==> config.mk <==
export PLATFORM = asap7
export DESIGN_NAME = bird_motion_ctrl_flat
export DESIGN_NICKNAME = d
export VERILOG_FILES = /design/src/rtl/bird_motion_ctrl_if.sv /design/src/rtl/bird_motion_ctrl.sv /design/src/flat_wrapper.sv
export SDC_FILE = /design/constraint.sdc
export NUM_CORES = 1
export LEC_CHECK = 0
export ABC_AREA = 1
export BUFFER_PORTS_ARGS = -buffer_cell BUFx2_ASAP7_75t_R
export CORE_ASPECT_RATIO = 1.2
export CORE_MARGIN = 1
export CORE_UTILIZATION = 50
export CORNER = WC
export CTS_CLUSTER_SIZE = 30
export DETAILED_ROUTE_END_ITERATION = 10
export PLACE_DENSITY_LB_ADDON = 0.12
export SLEW_MARGIN = 10
export SYNTH_ARGS = -nofsm -noshare
export SYNTH_HDL_FRONTEND = slang
export SYNTH_SLANG_ARGS = --single-unit
==> constraint.sdc <==
# times in ps, capacitances in fF
create_clock -name iVGA_CLK -period 692 [get_ports iVGA_CLK]
set_input_delay 69.2 -clock iVGA_CLK [delete_from_list [all_inputs] [get_ports iVGA_CLK]]
set_output_delay 69.2 -clock iVGA_CLK [all_outputs]
set_load 3 [all_outputs]
==> src/rtl/bird_motion_ctrl_if.sv <==
`timescale 1ns/1ps
`default_nettype none
// ============================================================================
//  Module   : bird_motion_ctrl_if
//  Brief    : Bundle between the motion engine and its environment: the raw
//             vertical sync and flap button coming in, and the bird
//             position, game state, score, frame tick and flap LED going out
//             to the renderer.
//  Revision : 1.0  initial release
// ============================================================================
interface bird_motion_ctrl_if;
  logic       iVS;
  logic       iBTN;
  logic [8:0] oBIRD_Y;
  logic [1:0] oSTATE;
  logic [7:0] oSCORE;
  logic       oFRAME_TICK;
  logic       oLED_NOTI;

  // Motion engine side
  modport master (
    input  iVS,
    input  iBTN,
    output oBIRD_Y,
    output oSTATE,
    output oSCORE,
    output oFRAME_TICK,
    output oLED_NOTI
  );

  // Environment / renderer side
  modport slave (
    output iVS,
    output iBTN,
    input  oBIRD_Y,
    input  oSTATE,
    input  oSCORE,
    input  oFRAME_TICK,
    input  oLED_NOTI
  );
endinterface
`default_nettype wire

==> src/rtl/bird_motion_ctrl.sv <==
`timescale 1ns/1ps
`default_nettype none
// ============================================================================
//  Module   : bird_motion_ctrl
//  Brief    : Frame-locked game state and bird physics. One update per video
//             frame, triggered by the falling edge of the synchronised VS.
//             Optional macro FLAP_HOLD_EN: a held button auto-repeats flaps
//             once per frame (restart from DEAD still needs a fresh press).
//  Revision : 1.0  initial release
// ============================================================================
module bird_motion_ctrl #(
  parameter int SCREEN_H = 480,
  parameter int BIRD_H   = 24,
  parameter int Y_START  = 228,
  parameter int GRAVITY  = 1,
  parameter int FLAP_V   = 8,
  parameter int VMAX     = 10,
  parameter int SCORE_FR = 60
) (
  input  wire logic           iVGA_CLK,
  input  wire logic           iRST_n,
  bird_motion_ctrl_if.master  bus
);

  localparam int CNT_W = (SCORE_FR > 1) ? $clog2(SCORE_FR) : 1;

  localparam logic        [8:0]       Y_INIT    = 9'(Y_START);
  localparam logic        [8:0]       Y_FLOOR   = 9'(SCREEN_H - BIRD_H);
  localparam logic signed [10:0]      Y_FLOOR_S = 11'(SCREEN_H - BIRD_H);
  localparam logic signed [5:0]       VEL_FLAP  = 6'(-FLAP_V);
  localparam logic signed [5:0]       VEL_MAX   = 6'(VMAX);
  localparam logic signed [6:0]       VEL_MAX7  = 7'(VMAX);
  localparam logic signed [6:0]       GRAV7     = 7'(GRAVITY);
  localparam logic        [CNT_W-1:0] CNT_LAST  = CNT_W'(SCORE_FR - 1);

  typedef enum logic [1:0] {
    ST_IDLE = 2'd0,
    ST_PLAY = 2'd1,
    ST_DEAD = 2'd2
  } state_t;

  // Synchroniser and edge-history flops
  logic vs_s1_q, vs_s2_q, vs_prev_q;
  logic btn_s1_q, btn_s2_q, btn_prev_q;

  // Game state
  state_t             state_q,      state_d;
  logic [8:0]         y_q,          y_d;
  logic signed [5:0]  vel_q,        vel_d;
  logic [7:0]         score_q,      score_d;
  logic [CNT_W-1:0]   cnt_q,        cnt_d;
  logic               led_q,        led_d;
  logic               flap_pend_q,  flap_pend_d;
  logic               frame_tick_q, frame_tick_d;

  // Combinational helpers
  logic               btn_rise_w;
  logic               flap_edge_w;   // edge-only request (used for restart)
  logic               flap_play_w;   // request honoured in IDLE/PLAY
  logic signed [6:0]  vel_inc_w;
  logic signed [5:0]  vel_play_w;
  logic signed [10:0] nxt_w;

  // Two-flop synchronisers plus one history flop for edge detection
  always_ff @(posedge iVGA_CLK or negedge iRST_n) begin
    if (!iRST_n) begin
      vs_s1_q    <= 1'b1;
      vs_s2_q    <= 1'b1;
      vs_prev_q  <= 1'b1;
      btn_s1_q   <= 1'b0;
      btn_s2_q   <= 1'b0;
      btn_prev_q <= 1'b0;
    end else begin
      vs_s1_q    <= bus.iVS;
      vs_s2_q    <= vs_s1_q;
      vs_prev_q  <= vs_s2_q;
      btn_s1_q   <= bus.iBTN;
      btn_s2_q   <= btn_s1_q;
      btn_prev_q <= btn_s2_q;
    end
  end

  // Flap request, velocity and next-position arithmetic
  always_comb begin
    frame_tick_d = vs_prev_q & ~vs_s2_q;
    btn_rise_w   = btn_s2_q & ~btn_prev_q;
    // A rise landing in the tick cycle is folded in so it is not lost
    flap_edge_w  = flap_pend_q | btn_rise_w;
`ifdef FLAP_HOLD_EN
    flap_play_w  = flap_edge_w | btn_s2_q;
`else
    flap_play_w  = flap_edge_w;
`endif
    vel_inc_w    = {vel_q[5], vel_q} + GRAV7;
    if (flap_play_w) begin
      vel_play_w = VEL_FLAP;
    end else if (vel_inc_w > VEL_MAX7) begin
      vel_play_w = VEL_MAX;
    end else begin
      vel_play_w = vel_inc_w[5:0];
    end
    // Wide signed sum so both the ceiling and floor crossings are visible
    nxt_w = $signed({2'b00, y_q}) + $signed({{5{vel_play_w[5]}}, vel_play_w});
  end

  // Game FSM: everything changes only on the frame tick
  always_comb begin
    state_d     = state_q;
    y_d         = y_q;
    vel_d       = vel_q;
    score_d     = score_q;
    cnt_d       = cnt_q;
    led_d       = led_q;
    flap_pend_d = flap_edge_w;
    if (frame_tick_q) begin
      flap_pend_d = 1'b0;
      case (state_q)
        ST_IDLE: begin
          y_d     = Y_INIT;
          vel_d   = '0;
          score_d = '0;
          cnt_d   = '0;
          if (flap_play_w) begin
            state_d = ST_PLAY;
            vel_d   = VEL_FLAP;
            led_d   = ~led_q;
          end
        end
        ST_PLAY: begin
          vel_d = vel_play_w;
          if (flap_play_w) begin
            led_d = ~led_q;
          end
          if (nxt_w[10]) begin
            // Ceiling: stop dead at the top, game continues
            y_d   = '0;
            vel_d = '0;
          end else if (nxt_w >= Y_FLOOR_S) begin
            y_d     = Y_FLOOR;
            state_d = ST_DEAD;
          end else begin
            y_d = nxt_w[8:0];
          end
          if (cnt_q == CNT_LAST) begin
            cnt_d = '0;
            if (score_q != 8'hFF) begin
              score_d = score_q + 8'd1;
            end
          end else begin
            cnt_d = cnt_q + CNT_W'(1);
          end
        end
        ST_DEAD: begin
          // Restart ignores the hold feature and does not touch the LED
          if (flap_edge_w) begin
            state_d = ST_IDLE;
            y_d     = Y_INIT;
            vel_d   = '0;
            score_d = '0;
            cnt_d   = '0;
          end
        end
        default: begin
          state_d = ST_IDLE;
        end
      endcase
    end
  end

  // Game state registers
  always_ff @(posedge iVGA_CLK or negedge iRST_n) begin
    if (!iRST_n) begin
      state_q      <= ST_IDLE;
      y_q          <= Y_INIT;
      vel_q        <= '0;
      score_q      <= '0;
      cnt_q        <= '0;
      led_q        <= 1'b0;
      flap_pend_q  <= 1'b0;
      frame_tick_q <= 1'b0;
    end else begin
      state_q      <= state_d;
      y_q          <= y_d;
      vel_q        <= vel_d;
      score_q      <= score_d;
      cnt_q        <= cnt_d;
      led_q        <= led_d;
      flap_pend_q  <= flap_pend_d;
      frame_tick_q <= frame_tick_d;
    end
  end

  assign bus.oBIRD_Y     = y_q;
  assign bus.oSTATE      = state_q;
  assign bus.oSCORE      = score_q;
  assign bus.oFRAME_TICK = frame_tick_q;
  assign bus.oLED_NOTI   = led_q;

endmodule
`default_nettype wire

==> src/flat_wrapper.sv <==
// flat-port wrapper written by rule: the top's interface ports become plain ports
module bird_motion_ctrl_flat 
#(
  parameter int SCREEN_H = 480,
  parameter int BIRD_H   = 24,
  parameter int Y_START  = 228,
  parameter int GRAVITY  = 1,
  parameter int FLAP_V   = 8,
  parameter int VMAX     = 10,
  parameter int SCORE_FR = 60
)
  (iVGA_CLK, iRST_n, bus_iVS, bus_iBTN, bus_oBIRD_Y, bus_oSTATE, bus_oSCORE, bus_oFRAME_TICK, bus_oLED_NOTI);
  bird_motion_ctrl_if bus_i ();
  input  wire logic iVGA_CLK;
  input  wire logic iRST_n;
  input wire logic [$bits(bus_i.iVS)-1:0] bus_iVS;
  input wire logic [$bits(bus_i.iBTN)-1:0] bus_iBTN;
  output wire logic [$bits(bus_i.oBIRD_Y)-1:0] bus_oBIRD_Y;
  output wire logic [$bits(bus_i.oSTATE)-1:0] bus_oSTATE;
  output wire logic [$bits(bus_i.oSCORE)-1:0] bus_oSCORE;
  output wire logic [$bits(bus_i.oFRAME_TICK)-1:0] bus_oFRAME_TICK;
  output wire logic [$bits(bus_i.oLED_NOTI)-1:0] bus_oLED_NOTI;
  assign bus_i.iVS = bus_iVS;
  assign bus_i.iBTN = bus_iBTN;
  assign bus_oBIRD_Y = bus_i.oBIRD_Y;
  assign bus_oSTATE = bus_i.oSTATE;
  assign bus_oSCORE = bus_i.oSCORE;
  assign bus_oFRAME_TICK = bus_i.oFRAME_TICK;
  assign bus_oLED_NOTI = bus_i.oLED_NOTI;
  bird_motion_ctrl #(.SCREEN_H(SCREEN_H), .BIRD_H(BIRD_H), .Y_START(Y_START), .GRAVITY(GRAVITY), .FLAP_V(FLAP_V), .VMAX(VMAX), .SCORE_FR(SCORE_FR)) u_core (.iVGA_CLK(iVGA_CLK), .iRST_n(iRST_n), .bus(bus_i));
endmodule
# Yosys cells after proc, flatten, opt, wreduce, memory -nomap -nowiden
# Cells that the tools add are included.
# totals
inputBits	4
output_inout_bits	21
register_bits	40
word_cells	65
# op_classes
bitwise	6
n_mux	22
n_lt_le_gt_ge	2
eq_ne	10
add_sub_neg	4
reduce_logical	7
# op_table
cell	n
$mux 6	6
$pmux 6 s3	2
$mux 9	3
$pmux 9 s3	1
$mux 8	3
$pmux 8 s3	1
$add 10x6->11	1
$ge 11x10->1 const B	1
$ne 2x1->1 const B	5
$reduce_and 5->1	2
$add 8x1->8 const B	1
$mux 2	4
$ne 8x8->1 const B	1
$add 6x2->7 const B	1
$gt 7x5->1 const B	1
$add 6x1->6 const B	1
$eq 6x6->1 const B	1
$pmux 2 s3	1
$reduce_and 3->1	2
$not 1->1	3
$reduce_bool 3->1	1
$and 1x1->1	2
$eq 2x1->1 const B	1
$eq 2x2->1 const B	1
other kinds (5)	5

# Depth between registers and ports, before layout
# Gate-level depths: netlist (run 1).
# logic_depth
word_depth	9
ltp_mapped	18
depth_no_buf	17

# Worst setup path before layout (run 1)
# No wires, ideal clock.
# synth_path
path_type	reg2reg
from	register u_core.btn_s2_q
to	register u_core.y_q[3], in the netlist u_core.bus.oBIRD_Y[3]
t_arrival_ps	636.9
setup_time_ps	36.4
stages_incl_launch_ff	18
path_slack_ps	18.7
period_less_slack_ps	673.3
required_time_ps	655.6
cell_sequence	DFFASRHQNx1 -> INVx2 -> AO21x1 -> BUFx6f -> INVx5 -> AND2x4 -> NAND2x1 -> NOR2x1 -> INVx1 -> FAx1 -> NAND3x1 -> AOI21x1 -> OAI21x1 -> INVx1 -> OAI21x1 -> NAND2x2 -> AND2x2 -> OAI21x1
# synth_via
elab_chain_cells	8
word_cells_on_any_way	10
# synth_lines
item	line	text
from (decl)	bird_motion_ctrl.sv:44	logic btn_s1_q, btn_s2_q, btn_prev_q;
from (signal assigned)	bird_motion_ctrl.sv:78	btn_s2_q <= btn_s1_q;
$and 1x1->1 *	bird_motion_ctrl.sv:86	btn_rise_w = btn_s2_q & ~btn_prev_q;
$or 1x1->1 *	bird_motion_ctrl.sv:88	flap_edge_w = flap_pend_q | btn_rise_w;
$mux 6	bird_motion_ctrl.sv:95	if (flap_play_w) begin
$add 10x6->11	bird_motion_ctrl.sv:103	nxt_w = $signed({2'b00, y_q}) + $signed({{5{vel_play_w[5]}}, vel_play_w});
$ge 11x10->1	bird_motion_ctrl.sv:138	end else if (nxt_w >= Y_FLOOR_S) begin
$mux 9	bird_motion_ctrl.sv:138	
$mux 9	bird_motion_ctrl.sv:134	if (nxt_w[10]) begin
$pmux 9 s3	bird_motion_ctrl.sv:117	case (state_q)
to (signal assigned)	bird_motion_ctrl.sv:183	y_q <= y_d;
to (decl)	bird_motion_ctrl.sv:48	logic [8:0] y_q, y_d;
# Every way passes the cells marked *; elsewhere a longest branch is shown, timed or not.
# A chain may end at the register's enable or synchronous reset.

# Final worst setup path (run 1)
# layout_path
from	register u_core.vel_q[1]
to	register u_core.y_q[3], in the netlist u_core.bus.oBIRD_Y[3]
# layout_via
elab_chain_cells	9
# layout_lines
item	line	text
from (decl)	bird_motion_ctrl.sv:49	logic signed [5:0] vel_q, vel_d;
from (signal assigned)	bird_motion_ctrl.sv:184	vel_q <= vel_d;
$add 6x2->7 *	bird_motion_ctrl.sv:94	vel_inc_w = {vel_q[5], vel_q} + GRAV7;
$gt 7x5->1	bird_motion_ctrl.sv:97	end else if (vel_inc_w > VEL_MAX7) begin
$mux 6 *	bird_motion_ctrl.sv:97	
$mux 6 *	bird_motion_ctrl.sv:95	
$add 10x6->11 *	bird_motion_ctrl.sv:103	
$ge 11x10->1	bird_motion_ctrl.sv:138	
$mux 9	bird_motion_ctrl.sv:138	
$mux 9 *	bird_motion_ctrl.sv:134	
$pmux 9 s3 *	bird_motion_ctrl.sv:117	
# Marked as above.

==> out/results.md, run 1 <==
| Item | This run | Unit |
|:---|:---|:---|
| DRT antenna net count | 0 | - |
| Worst hold margin | 3.850 | ps |
| Clock network latency to the later pin of the worst-skew pair | 85 | ps |
| Half-perimeter wire length after detailed placement | 623 | um |
| CP cell instances | BUFx2, AOI21x1, OAI21x1, BUFx2, AO21x1, FAx1, BUFx3, AOI211x1, OAI21x1, NOR2x1, OAI21x1, NAND2x2, AND2x2, OAI21x1 | - |
| Cell area after synthesis | 43.29 | sq um |
| Final weighted congestion in routability-driven placement | 0.5595 | - |
| Site row count | 37 | - |
| Share of final-layout standard cells stronger than drive strength 1 | 25.77 | % |
| Power density over the cells | 7118 | mW/mm^2 |
| Length of routed M3 wiring | 425 | um |
| Arr. time, crit path | 719 | ps |
| Slew HR | 40.19 | % |
| Worst supply voltage drop on vdd | 1909 | uV |
| I/O pin total | 25 | - |
| Run status | completed | - |
| Clock Sink Count | 40 | - |
| TritonCTS clock tree | done | - |
| Mapped Cells | 339 | - |
| Most instantiated flip-flop cell in the synthesis netlist | DFFASRHQNx1 | - |
| DIE WIDTH | 10.49 | um |
| Mean number of vias per cell | 5.946 | - |
| Startpoint Class | flop | - |
| CTS max path bufs | 2 | - |
| Setup WS post-layout | 27.71 | ps |
| Required time reported for the critical path endpoint | 747 | ps |
| Number of synthesis warnings | 1 | - |
| Worst r2r dst | u_core.bus.oBIRD_Y[3] | - |
| Max-capacitance violation count | 0 | - |
| Wire length on M4 | 40 | um |
| Depth of the most critical reg-to-reg path | 14 | - |
| Number of design-rule violations left by the first detailed-router iteration | 24 | - |
| Routed length on M2 | 278 | um |
| WL final | 764 | um |
| Async set-reset flop share out of synthesis | 100.0 | % |
| Maximum cell stage delay along the critical path | 104 | ps |
| Shortest period the worst path allows | 664.3 | ps |
| Clock slew at reported path FFs | 66 | ps |
| WP buf/inv | 3 | - |
| Final max-slew violation count | 0 | - |
| Flip-flop and latch count after synthesis | 40 | - |
| Number of library cell types mapped by synthesis | 33 | - |
| TritonCTS buffer count | 5 | - |
| Static Leak | 470.1 | nW |
| Top Family by Delay on Critical Path | compound AO/OA/AOI/OAI gates | - |
| Slowest stage cell, crit path | DFFASRHQNx1 | - |
| Number of failing setup endpoints in the final timing report | 0 | - |
| Final layout net count | 427 | - |
| DRC violations left | 0 | - |
| Wire length of the first global-routing pass | 1282 | um |
| List of most frequent post-synthesis cells | 69 x INVx1, 40 x DFFASRHQNx1, 39 x NAND2x1 | - |
| Height of the chip | 12.19 | um |
| Area share of the leading cell type in the synthesized netlist | 35.03 | % |
| Fillers | 491 | - |
| Placeable core region | 84.16 | sq um |
| Unrepaired setup endpoints after global routing | false | - |
| Setup TNS | 0 | ps |
| Overall die area | 127.9 | sq um |
| Cell occurring most often along the worst timing path | OAI21x1 | - |
| Cell accounting for the most synthesized area | DFFASRHQNx1 | - |
| Most numerous cell in the Yosys netlist | INVx1 | - |
| Final routed wire length divided by cell count | 1.537 | um |
| Worst-case register-to-register setup slack | 28 | ps |
| Synthesized area per cell | 0.1277 | sq um |
| Initial Util | 51.44 | % |
| Top achievable clock speed | 1.505 | GHz |
| Ratio of final minimum period to clock period | 96.00 | % |
| Largest net degree at the start of global routing | 25 | - |
| Sort of element at the end of the critical path | flop | - |
| GRT Total Usage | 7.728 | % |
| Vias in the first global route | 2810 | - |
| Root Buffer | BUFx2 | - |
| Htree depth | 2 | - |
| Reg-to-reg startpoint | u_core.vel_q[1] | - |
| Count of buffers inserted at the top-level ports | 24 | - |
| Growth of design area from synthesis to finish | 16.34 | % |
| Classification of the worst-slack hold path | in -> async | - |
| Count of endpoints failing hold in the final timing report | 0 | - |
| Total vias in the final route | 2955 | - |
| Sequential-to-total area share from yosys stat | 35.03 | % |
| GRT overflow | 0 | - |
| Post-Place Worst Slack | 6.058 | ps |
| Peak fanout along the critical path | 6 | - |
| Number of diodes | 0 | - |
| Category of the most critical setup path | reg -> reg | - |
| Slew @ Worst Pin | 191.4 | ps |
| Clock skew after layout | 12.00 | ps |
| Count of TritonRoute iterations in the first routing pass | 3 | - |
| Leading cell types by total area after synthesis | DFFASRHQNx1 35%, NAND2x1 7.9%, INVx1 7.0%, OAI21x1 6.7%, XOR2x2 6.3% | - |
-- power breakdown --
| part | internal, mW | switching [mW] | total, mW |
|---|---|---|---|
| Sequential | 0.0657 | 0.0154 | 0.0812 |
| Combinational | 0.101 | 0.145 | 0.247 |
| Clock | 0.0117 | 0.0184 | 0.0301 |
-- sequential cells by signal (all words and copies together), names as in the netlist --
register                flops
u_core.bus.oSTATE           2
u_core.btn_prev_q           1
u_core.flap_pend_q          1
u_core.btn_s2_q             1
u_core.vs_s1_q              1
u_core.bus.oLED_NOTI        1
u_core.cnt_q                6
u_core.vs_s2_q              1
u_core.vel_q                6
u_core.bus.oBIRD_Y          9
u_core.bus.oSCORE           8
u_core.vs_prev_q            1
u_core.bus.oFRAME_TICK      1
u_core.btn_s1_q             1
-- logic make-up after synthesis --
| group | after synthesis | share of synthesized area (%) |
|---|---|---|
| AOI/OAI and AO/OA | 77 | 20.68 |
| xor gates and xnor gates | 18 | 6.669 |
| adders and majority gates | 1 | 0.4715 |
| buffers and inverters | 85 | 10.31 |
| DFF | 40 | 35.03 |
| other | 1 | 0.1010 |
| and+or+nand+nor | 117 | 26.74 |
-- metal layers --
| layer | track usage [%] | vias up | share of wire, % |
|---|---|---|---|
| M6 | 0 | 0 | 0 |
| M4 | 1.640 | 20 | 5.2 |
| M3 | 17.48 | 98 | 56 |
| M7 | 0 | - | 0 |
| M1 | - | 1178 | - |
| M2 | 16.03 | 1659 | 36 |
| M5 | 2.177 | 0 | 2.5 |
-- cells in the final DEF, fill, tap and decap left out, drive strengths merged --
master,count
TIEHI,40
AOI21,17
DFFASRHQN,40
NOR3,5
NOR2,29
OA21,6
OR2,1
INV,75
AOI211,2
NAND3,7
BUF,55
AO31,1
NAND2,41
OR3,2
AO21,15
AO22,2
XOR2,17
AO32,3
AND3,13
AOI221,1
FA,1
OAI21,25
AND4,2
OAI22,5
AND2,17
XNOR2,1
-- area by class of cell --
type | count | area, sq um | area share (%)
timing repair buffer | 49 | 3.630 | 7.209
tap | 74 | 2.158 | 4.285
tie | 40 | 1.750 | 3.474
clock inverter | 2 | 0.1604 | 0.3185
inverter | 73 | 3.295 | 6.543
sequential | 40 | 15.16 | 30.11
clock buffer | 6 | 0.5686 | 1.129
multi-input combinational | 213 | 23.63 | 46.93
-- worst max path at each step --
stage | cells after the start | endpoint | slack (ps) | from
4_1_cts | 14 | u_core.bus.oBIRD_Y[0] | 7 | u_core.btn_s2_q
3_3_place_gp | 13 | u_core.bus.oBIRD_Y[0] | 9 | u_core.vel_q[0]
6_report | 14 | u_core.bus.oBIRD_Y[3] | 28 | u_core.vel_q[1]
5_1_grt | 14 | u_core.bus.oBIRD_Y[0] | 2 | u_core.vel_q[1]
2_1_floorplan | 17 | u_core.bus.oBIRD_Y[3] | 19 | u_core.btn_s2_q
3_5_place_dp | 16 | u_core.bus.oBIRD_Y[0] | 6 | u_core.vel_q[0]
-- metrics by stage --
step	std cells	total power, mW	cell area [sq um]	utilization [%]
global placement	479	0.3229	48.84	58.04
finish	497	0.3585	50.36	59.84
floorplan	378	0.2918	44.99	-
global route	497	0.3759	50.36	59.84
CTS	492	0.3562	49.95	59.36
detailed placement	479	0.3242	48.84	58.04
-- repair_timing --
action / CTS / global route
hold buffers: 3 / 1
resized for setup: 0 / 3
endpoints found under the setup margin: 1 / 8
setup buffers: 2 / 4
hold endpoints to repair: 2 / 1
pin swaps: 0 / 5
No activity file was read; power rests on OpenSTA's default activity.
==> run 2: changes to the inputs <==
--- a/config.mk
+++ b/config.mk
@@ -5,7 +5,7 @@
 export SDC_FILE = /design/constraint.sdc
 export NUM_CORES = 1
 export LEC_CHECK = 0
-export ABC_AREA = 1
+export ABC_AREA = 0
 export BUFFER_PORTS_ARGS = -buffer_cell BUFx2_ASAP7_75t_R
 export CORE_ASPECT_RATIO = 1.2
 export CORE_MARGIN = 1
==> out/results.md, run 2 <==
| Item | This run | Unit | vs previous |
|:---|:---|:---|:---|
| Number of diodes | 0 | - | unchanged |
| Run status | finished, violations left | - |  |
| Htree depth | 2 | - | unchanged |
| Cell area after synthesis | 41.61 | sq um | -3.9% |
| Mean number of vias per cell | 6.556 | - | +10% |
| Overall die area | 123.8 | sq um | -3.2% |
| Initial Util | 51.81 | % | +0.38 points |
| Setup TNS | -15.17 | ps | -15.17 ps |
| Dominant combinational cell family by area after synthesis | compound AO/OA/AOI/OAI gates | - |  |
| Peak fanout along the critical path | 5 | - | -1 |
| CTS max path bufs | 2 | - | unchanged |
| Setup WS post-layout | -5.265 | ps | -32.98 ps |
| XOR/XNOR share of the synthesized area | 6.202 | % | -0.47 points |
| Final weighted congestion in routability-driven placement | 0.5725 | - | +2.3% |
| Most instantiated flip-flop cell in the synthesis netlist | DFFASRHQNx1 | - |  |
| Static Leak | 531.9 | nW | +13% |
| Leading cell types by total area after synthesis | DFFASRHQNx1 36%, AO21x1 5.5%, XNOR2x2 5.4%, INVx1 4.1%, OA21x2 3.7% | - |  |
| Sort of element at the end of the critical path | flop | - |  |
| Height of the chip | 11.99 | um | -1.6% |
| Sequential-to-total area share from yosys stat | 36.44 | % | +1.4 points |
| Shortest period the worst path allows | 697.3 | ps | +32.98 ps |
| Area share of the leading cell type in the synthesized netlist | 36.44 | % | +1.4 points |
| DRC violations left | 0 | - | unchanged |
| Count of buffers inserted at the top-level ports | 24 | - | unchanged |
| Worst supply voltage drop on vdd | 1759 | uV | -7.8% |
| Ratio of final minimum period to clock period | 100.8 | % | +4.8 points |
| Number of library cell types mapped by synthesis | 39 | - | +18% |
| Max reg flops | 9 | - | unchanged |
| Required time reported for the critical path endpoint | 771 | ps | +24 ps |
| TritonCTS buffer count | 5 | - | unchanged |
| Placeable core region | 80.31 | sq um | -4.6% |
| Largest net degree at the start of global routing | 30 | - | +20% |
| Count of endpoints failing hold in the final timing report | 0 | - | unchanged |
| Slew HR | 34.54 | % | -5.7 points |
| Slew @ Worst Pin | 209.5 | ps | +18.09 ps |
| TritonCTS clock tree | done | - |  |
| Cell accounting for the most synthesized area | DFFASRHQNx1 | - |  |
| List of most frequent post-synthesis cells | 40 x DFFASRHQNx1, 39 x INVx1, 26 x AO21x1 | - |  |
| Growth of design area from synthesis to finish | 23.37 | % |  |
| Synthesized area per cell | 0.1364 | sq um | +6.8% |
| Post-Place Worst Slack | -12.15 | ps | -18.21 ps |
| Number of failing setup endpoints in the final timing report | 5 | - | +5 |
| Power density over the cells | 6689 | mW/mm^2 | -6.0% |
| Clock network latency to the later pin of the worst-skew pair | 83 | ps | -2 ps |
| Half-perimeter wire length after detailed placement | 654.8 | um | +5.1% |
| Vias in the first global route | 2893 | - | +3.0% |
| GRT Total Usage | 8.588 | % | +0.86 points |
| Async set-reset flop share out of synthesis | 100.0 | % | unchanged |
| Clock skew after layout | 12.74 | ps | +0.7403 ps |
| WL final | 854 | um | +12% |
| Count of TritonRoute iterations in the first routing pass | 4 | - | +1 |
| Total vias in the final route | 3219 | - | +8.9% |
| Commonest cells after routing, fill and taps aside | 81 x BUFx2, 40 x DFFASRHQNx1, 40 x TIEHIx1, 39 x INVx1, 25 x AO21x1 | - |  |
| Classification of the worst-slack hold path | in -> async | - |  |
| Violations in the final reports | setup timing | - |  |
| DIE WIDTH | 10.33 | um | -1.6% |
| I/O pin total | 25 | - | unchanged |
| Site row count | 36 | - | -2.7% |
| Startpoint Class | flop | - |  |
| Number of design-rule violations left by the first detailed-router iteration | 136 | - | +470% |
| Number of synthesis warnings | 1 | - | unchanged |
| Wire length of the first global-routing pass | 1402 | um | +9.4% |
| Synthesized-area fraction occupied by ao, oa, aoi and oai cells | 27.68 | % | +7.0 points |
| Clock Sink Count | 40 | - | unchanged |
| Final layout net count | 423 | - | -0.94% |
| Final max-slew violation count | 0 | - | unchanged |
| Mapped Cells | 305 | - | -10% |
| Pwr Total | 0.3434 | mW | -4.2% |
| Flip-flop and latch count after synthesis | 40 | - | unchanged |
| Max-capacitance violation count | 0 | - | unchanged |
| Root Buffer | BUFx2 | - |  |
| Most common library cell in the layout ignoring fill and taps | BUFx2 | - |  |
| Arr. time, crit path | 776 | ps | +57 ps |
| Simple-Gate Fraction of Synth Area | 20.67 | % | -6.1 points |
| GRT overflow | 0 | - | unchanged |
| Category of the most critical setup path | reg -> reg | - |  |
| Unrepaired setup endpoints after global routing | true | - |  |
| Top achievable clock speed | 1.434 | GHz | -4.7% |
| Adder and majority cell fraction of the synthesized area | 0.8059 | % | +0.33 points |
| Most numerous cell in the Yosys netlist | DFFASRHQNx1 | - |  |
| Post-layout utilization of the core | 63.93 | % | +4.1 points |
| Share of final-layout standard cells stronger than drive strength 1 | 41.05 | % | +15 points |
| Final routed wire length divided by cell count | 1.739 | um | +13% |
| DRT antenna net count | 0 | - | unchanged |
| Clock slew at reported path FFs | 62 | ps | -4 ps |
[run 2: changes by cell type in the layout (fill, tap and decap cells not counted), sizes merged, moves of 8 or more]
cell / change
OAI21: -18
AO21: +11
BUF: +38
AOI21: -11
OA211: +9
NAND2: -30
OA21: +9
XNOR2: +14
OR2: +10
XOR2: -16
NOR2: -18
INV: -34
OR3: +13
OR4: +8
[run 2: logic make-up (layout without fill, tap and decap cells)]
kind of cell,after synthesis,in the layout
AND/OR/NAND/NOR,92,92
adder cells (fa/ha/maj),2,2
other,1,40
flip-flops,40,40
AO/OA/AOI/OAI,94,95
XOR/XNOR,16,16
buffers and inverters,60,134
[run 2: final cells by class]
| type | count | area, sq um |
|---|---|---|
| fillers | 461 | 28.97 |
| multi-input cells | 205 | 23.37 |
| flip-flops and latches | 40 | 15.16 |
| repair buffers | 86 | 6.488 |
| well taps | 72 | 2.100 |
| inverters | 40 | 1.764 |
| tie cells | 40 | 1.750 |
| clock buffers | 7 | 0.6124 |
| clock inverters | 1 | 0.08748 |
[run 2: final timing paths]
check | to | slack, ps | start | cells past startpoint
worst max-delay path | u_core.bus.oSTATE[0] | -5 | u_core.vel_q[2] | 13
worst min-delay path | u_core.cnt_q[4] | 10 | iRST_n | 1
worst max register to register | u_core.bus.oSTATE[0] | -5 | u_core.vel_q[2] | 13
worst min register to register | u_core.btn_s2_q | 68 | u_core.btn_s1_q | 1
max in group asynchronous | u_core.vs_s1_q | 507 | iRST_n | 2
min in group iVGA_CLK | u_core.btn_s1_q | 10 | bus_iBTN | 2
[run 2: what timing repair did]
item | CTS | global route
setup endpoints to repair | 7 | 13
hold buffers | 3 | 0
setup buffers | 8 | 5
gates resized for setup | 3 | 5
endpoints found under the hold margin | 2 | 0
gates cloned | 1 | 0
pin swaps | 9 | 14
[run 2: stage by stage]
stage / cells / cell area (sq um) / hold slack [ps]
floorplan: 344 / 43.39 / 26.36
global placement: 466 / 49.03 / 68.21
detailed placement: 466 / 49.03 / 69.17
CTS: 486 / 50.84 / 6.129
global route: 491 / 51.34 / 2.137
finish: 491 / 51.34 / 9.539
[run 2: critical path: stages, from the launching register on]
cell         delay [ps]
DFFASRHQNx1          99
AO21x1               40
AOI21x1              20
OR3x1                52
OR2x2                40
FAx1                 41
INVx1                29
OA211x2              58
OR4x1                66
AO221x1              49
OA211x2              63
OA31x2               52
OR2x2                40
AO221x1              43
[run 2: power breakdown]
group	internal (mW)	switching, mW	total (mW)
Combinational	0.114	0.113	0.228
Sequential	0.0683	0.0183	0.0866
Clock	0.0113	0.0176	0.0289
Total	0.194	0.149	0.343
[run 2: per-layer routing]
layer	share of wire [%]	up-vias	GRT usage, %	routed length [um]
M2	36	1793	19.67	308
M5	2.0	0	2.050	17
M1	-	1248	-	-
M4	8.2	22	1.762	70
M7	0	-	0	0
M6	0	0	0	0
M3	54	156	18.08	458
==> run 3: changes to the inputs <==
==> constraint.sdc (replaced) <==
# times in ps, capacitances in fF
create_clock -name iVGA_CLK -period 692 [get_ports iVGA_CLK]
set_input_delay 69.2 -clock iVGA_CLK [delete_from_list [all_inputs] [get_ports iVGA_CLK]]
set_output_delay 69.2 -clock iVGA_CLK [all_outputs]
set_load 1 [all_outputs]
==> out/results.md, run 3 (same netlist as run 2, synthesis figures left out) <==
| Item | This run | Unit | vs previous |
|:---|:---|:---|:---|
| Run status | finished, violations left | - |  |
| Violations in the final reports | setup timing | - |  |
| Sequential share of power | 26.4 | % | +1.2 points |
| Relative contribution of combinational cells to total power | 66.2 | % | -0.2 points |
| TritonCTS clock tree | done | - |  |
| DIE WIDTH | 10.33 | um | unchanged |
| Sort of element at the end of the critical path | flop | - |  |
| Total vias in the final route | 3234 | - | +0.47% |
| Worst hold margin | 9.975 | ps | +0.4360 ps |
| Top achievable clock speed | 1.438 | GHz | +0.26% |
| Global Route M4 Usage | 1.954 | % | +0.19 points |
| Htree depth | 2 | - | unchanged |
| CP cell instances | AO21x1, AOI21x1, OR3x1, OR2x2, FAx1, INVx1, OA211x2, OR4x1, AO221x1, OA211x2, OA31x2, OR2x2, AO221x1 | - |  |
| Worst-case register-to-register setup slack | -3 | ps | +2 ps |
| Switching power total | 0.1399 | mW | -6.0% |
| Number of standard cells in the layout, taps in and fillers out | 482 | - | -1.8% |
| Slowest stage cell, crit path | DFFASRHQNx1 | - |  |
| Number of diodes | 0 | - | unchanged |
| Fillers | 457 | - | -0.87% |
| I/O pin total | 25 | - | unchanged |
| Clock slew at reported path FFs | 58 | ps | -4 ps |
| Site row count | 36 | - | unchanged |
| Root Buffer | BUFx2 | - |  |
| Final weighted congestion in routability-driven placement | 0.5837 | - | +2.0% |
| Final layout net count | 415 | - | -1.9% |
| Required time reported for the critical path endpoint | 771 | ps | about the same |
| Power density over the cells | 6430 | mW/mm^2 | -3.9% |
| Top Family by Delay on Critical Path | compound AO/OA/AOI/OAI gates | - |  |
| M2 track demand over resource in global routing | 18.41 | % | -1.3 points |
| Max-capacitance violation count | 0 | - | unchanged |
| Final max-slew violation count | 0 | - | unchanged |
| Worst r2r dst | u_core.bus.oSTATE[0] | - |  |
| Ratio of final minimum period to clock period | 100.5 | % | -0.26 points |
| Arr. time, crit path | 774 | ps | -2 ps |
| Count of buffers inserted at the top-level ports | 24 | - | unchanged |
| GRT Total Usage | 8.423 | % | -0.17 points |
| GRT overflow | 0 | - | unchanged |
| Unrepaired setup endpoints after global routing | true | - |  |
| Depth of the most critical reg-to-reg path | 13 | - | unchanged |
| Half-perimeter wire length after detailed placement | 656.6 | um | +0.27% |
| Wire length of the first global-routing pass | 1375 | um | -1.9% |
| M3 layer usage reported by global route | 18.08 | % | unchanged |
| Maximum cell stage delay along the critical path | 104 | ps | +5 ps |
| Vias in the first global route | 2940 | - | +1.6% |
| Setup WS post-layout | -3.446 | ps | +1.819 ps |
| CP Launch Point | u_core.vel_q[1] | - |  |
| Largest net degree at the start of global routing | 30 | - | unchanged |
| Share of final-layout standard cells stronger than drive strength 1 | 39.76 | % | -1.3 points |
| WL final | 845 | um | -1.1% |
| Hold Crit Depth | 2 | - |  |
| Mean number of vias per cell | 6.710 | - | +2.3% |
| Final routed wire length divided by cell count | 1.753 | um | +0.79% |
| Clock Sink Count | 40 | - | unchanged |
| DRC violations left | 0 | - | unchanged |
| Overall die area | 123.8 | sq um | unchanged |
| Peak-usage layer in the global routing report | M2 | - |  |
| Static Leak | 518.4 | nW | -2.5% |
| Clock skew after layout | 10.80 | ps | -1.938 ps |
| Count of endpoints failing hold in the final timing report | 0 | - | unchanged |
| Clock network latency to the later pin of the worst-skew pair | 81 | ps | -3 ps |
| Number of design-rule violations left by the first detailed-router iteration | 77 | - | -43% |
| Wire length on M4 | 68 | um | -2.9% |
| Hold Path Origin | bus_iVS | - |  |
| Startpoint Class | flop | - |  |
| TritonCTS buffer count | 5 | - | unchanged |
| WP buf/inv | 1 | - | unchanged |
| Slew HR | 35.06 | % | +0.52 points |
| Internal power summed over all cells | 0.1851 | mW | -4.6% |
| Placeable core region | 80.31 | sq um | unchanged |
| Classification of the worst-slack hold path | in -> reg | - |  |
| Slew @ Worst Pin | 207.8 | ps | -1.677 ps |
| Shortest period the worst path allows | 695.4 | ps | -1.819 ps |
| CTS max path bufs | 2 | - | unchanged |
| Peak fanout along the critical path | 5 | - | unchanged |
| Initial Util | 51.81 | % | unchanged |
| Switching share of total power | 42.98 | % | -0.37 points |
| Max reg flops | 9 | - | unchanged |
| DRT antenna net count | 0 | - | unchanged |
| Post-Place Worst Slack | -7.719 | ps | +4.428 ps |
| Hold Crit Endpoint | u_core.vs_s1_q | - |  |
| Count of TritonRoute iterations in the first routing pass | 4 | - | unchanged |
| Worst supply voltage drop on vdd | 1742 | uV | -0.98% |
| Height of the chip | 11.99 | um | unchanged |
| Most common library cell in the layout ignoring fill and taps | BUFx2 | - |  |
| Commonest cells after routing, fill and taps aside | 77 x BUFx2, 40 x DFFASRHQNx1, 40 x TIEHIx1, 38 x INVx1, 25 x AO21x1 | - |  |
| Cell count after placement | 466 | - | unchanged |
| Length of routed M3 wiring | 447 | um | -2.4% |
| Routed length on M2 | 305 | um | -0.97% |
| Number of failing setup endpoints in the final timing report | 4 | - | -1 |
| Growth of design area from synthesis to finish | 21.65 | % |  |
| Post-layout utilization of the core | 63.04 | % | -0.89 points |
| Clock network fraction of total power | 7.4 | % | -1.0 points |
| Category of the most critical setup path | reg -> reg | - |  |
| Reg-to-reg startpoint | u_core.vel_q[1] | - |  |
[run 3: changes by cell type in the layout (fill, tap and decap cells not counted), moves of 2 or more]
cell	before	now
BUFx2	81	77
BUFx3	10	2
BUFx6f	1	4
INVx3	0	2
[run 3: layout make-up]
cell class,instances,area [sq um],area share [%]
clock buffer,5,0.3645,0.7200
inverter,40,1.779,3.514
multi-input combinational,205,23.31,46.05
timing repair buffer,78,6.007,11.87
tap,72,2.100,4.147
tie,40,1.750,3.456
clock inverter,2,0.1458,0.2880
sequential,40,15.16,29.95
[run 3: power groups by stage]
stage / sequential (mW) / combinational, mW / clock (mW)
floorplan: 0.0838 / 0.166 / 0
global placement: 0.0869 / 0.202 / 0
detailed placement: 0.0873 / 0.203 / 0
CTS: 0.0859 / 0.214 / 0.0247
global route: 0.0874 / 0.226 / 0.0259
finish: 0.0860 / 0.215 / 0.0241
[run 3: how the worst max path moves through the flow]
stage	endpoint	slack, ps	depth (start not counted)
2_1_floorplan	u_core.bus.oSTATE[0]	-48	14
3_3_place_gp	u_core.bus.oSTATE[0]	-5	13
3_5_place_dp	u_core.bus.oSTATE[0]	-8	13
4_1_cts	u_core.bus.oSTATE[0]	-6	13
5_1_grt	u_core.bus.oBIRD_Y[0]	-26	13
6_report	u_core.bus.oSTATE[0]	-3	13
[run 3: what timing repair did]
action,in CTS,in global routing
setup buffers,6,0
hold buffers,2,0
endpoints found under the setup margin,4,14
cloned,1,0
resized for setup,5,5
pin swaps,7,9
endpoints found under the hold margin,2,0
[run 3: metrics by stage]
stage                     power (mW)  instance area [sq um]  setup TNS, ps
after floorplan               0.2494                  43.39         -275.5
after global placement        0.2894                  49.02         -11.46
after detailed placement      0.2907                  49.02         -22.18
after CTS                     0.3244                  50.51         -20.12
after global routing          0.3390                  50.62         -169.5
final                         0.3255                  50.62         -9.843
[run 3: layer usage]
metal / up-vias / share of wire (%)
M5: 0 / 2.7
M3: 181 / 53
M4: 27 / 8.0
M6: 0 / 0
M2: 1794 / 36
M7: - / 0
M1: 1232 / -
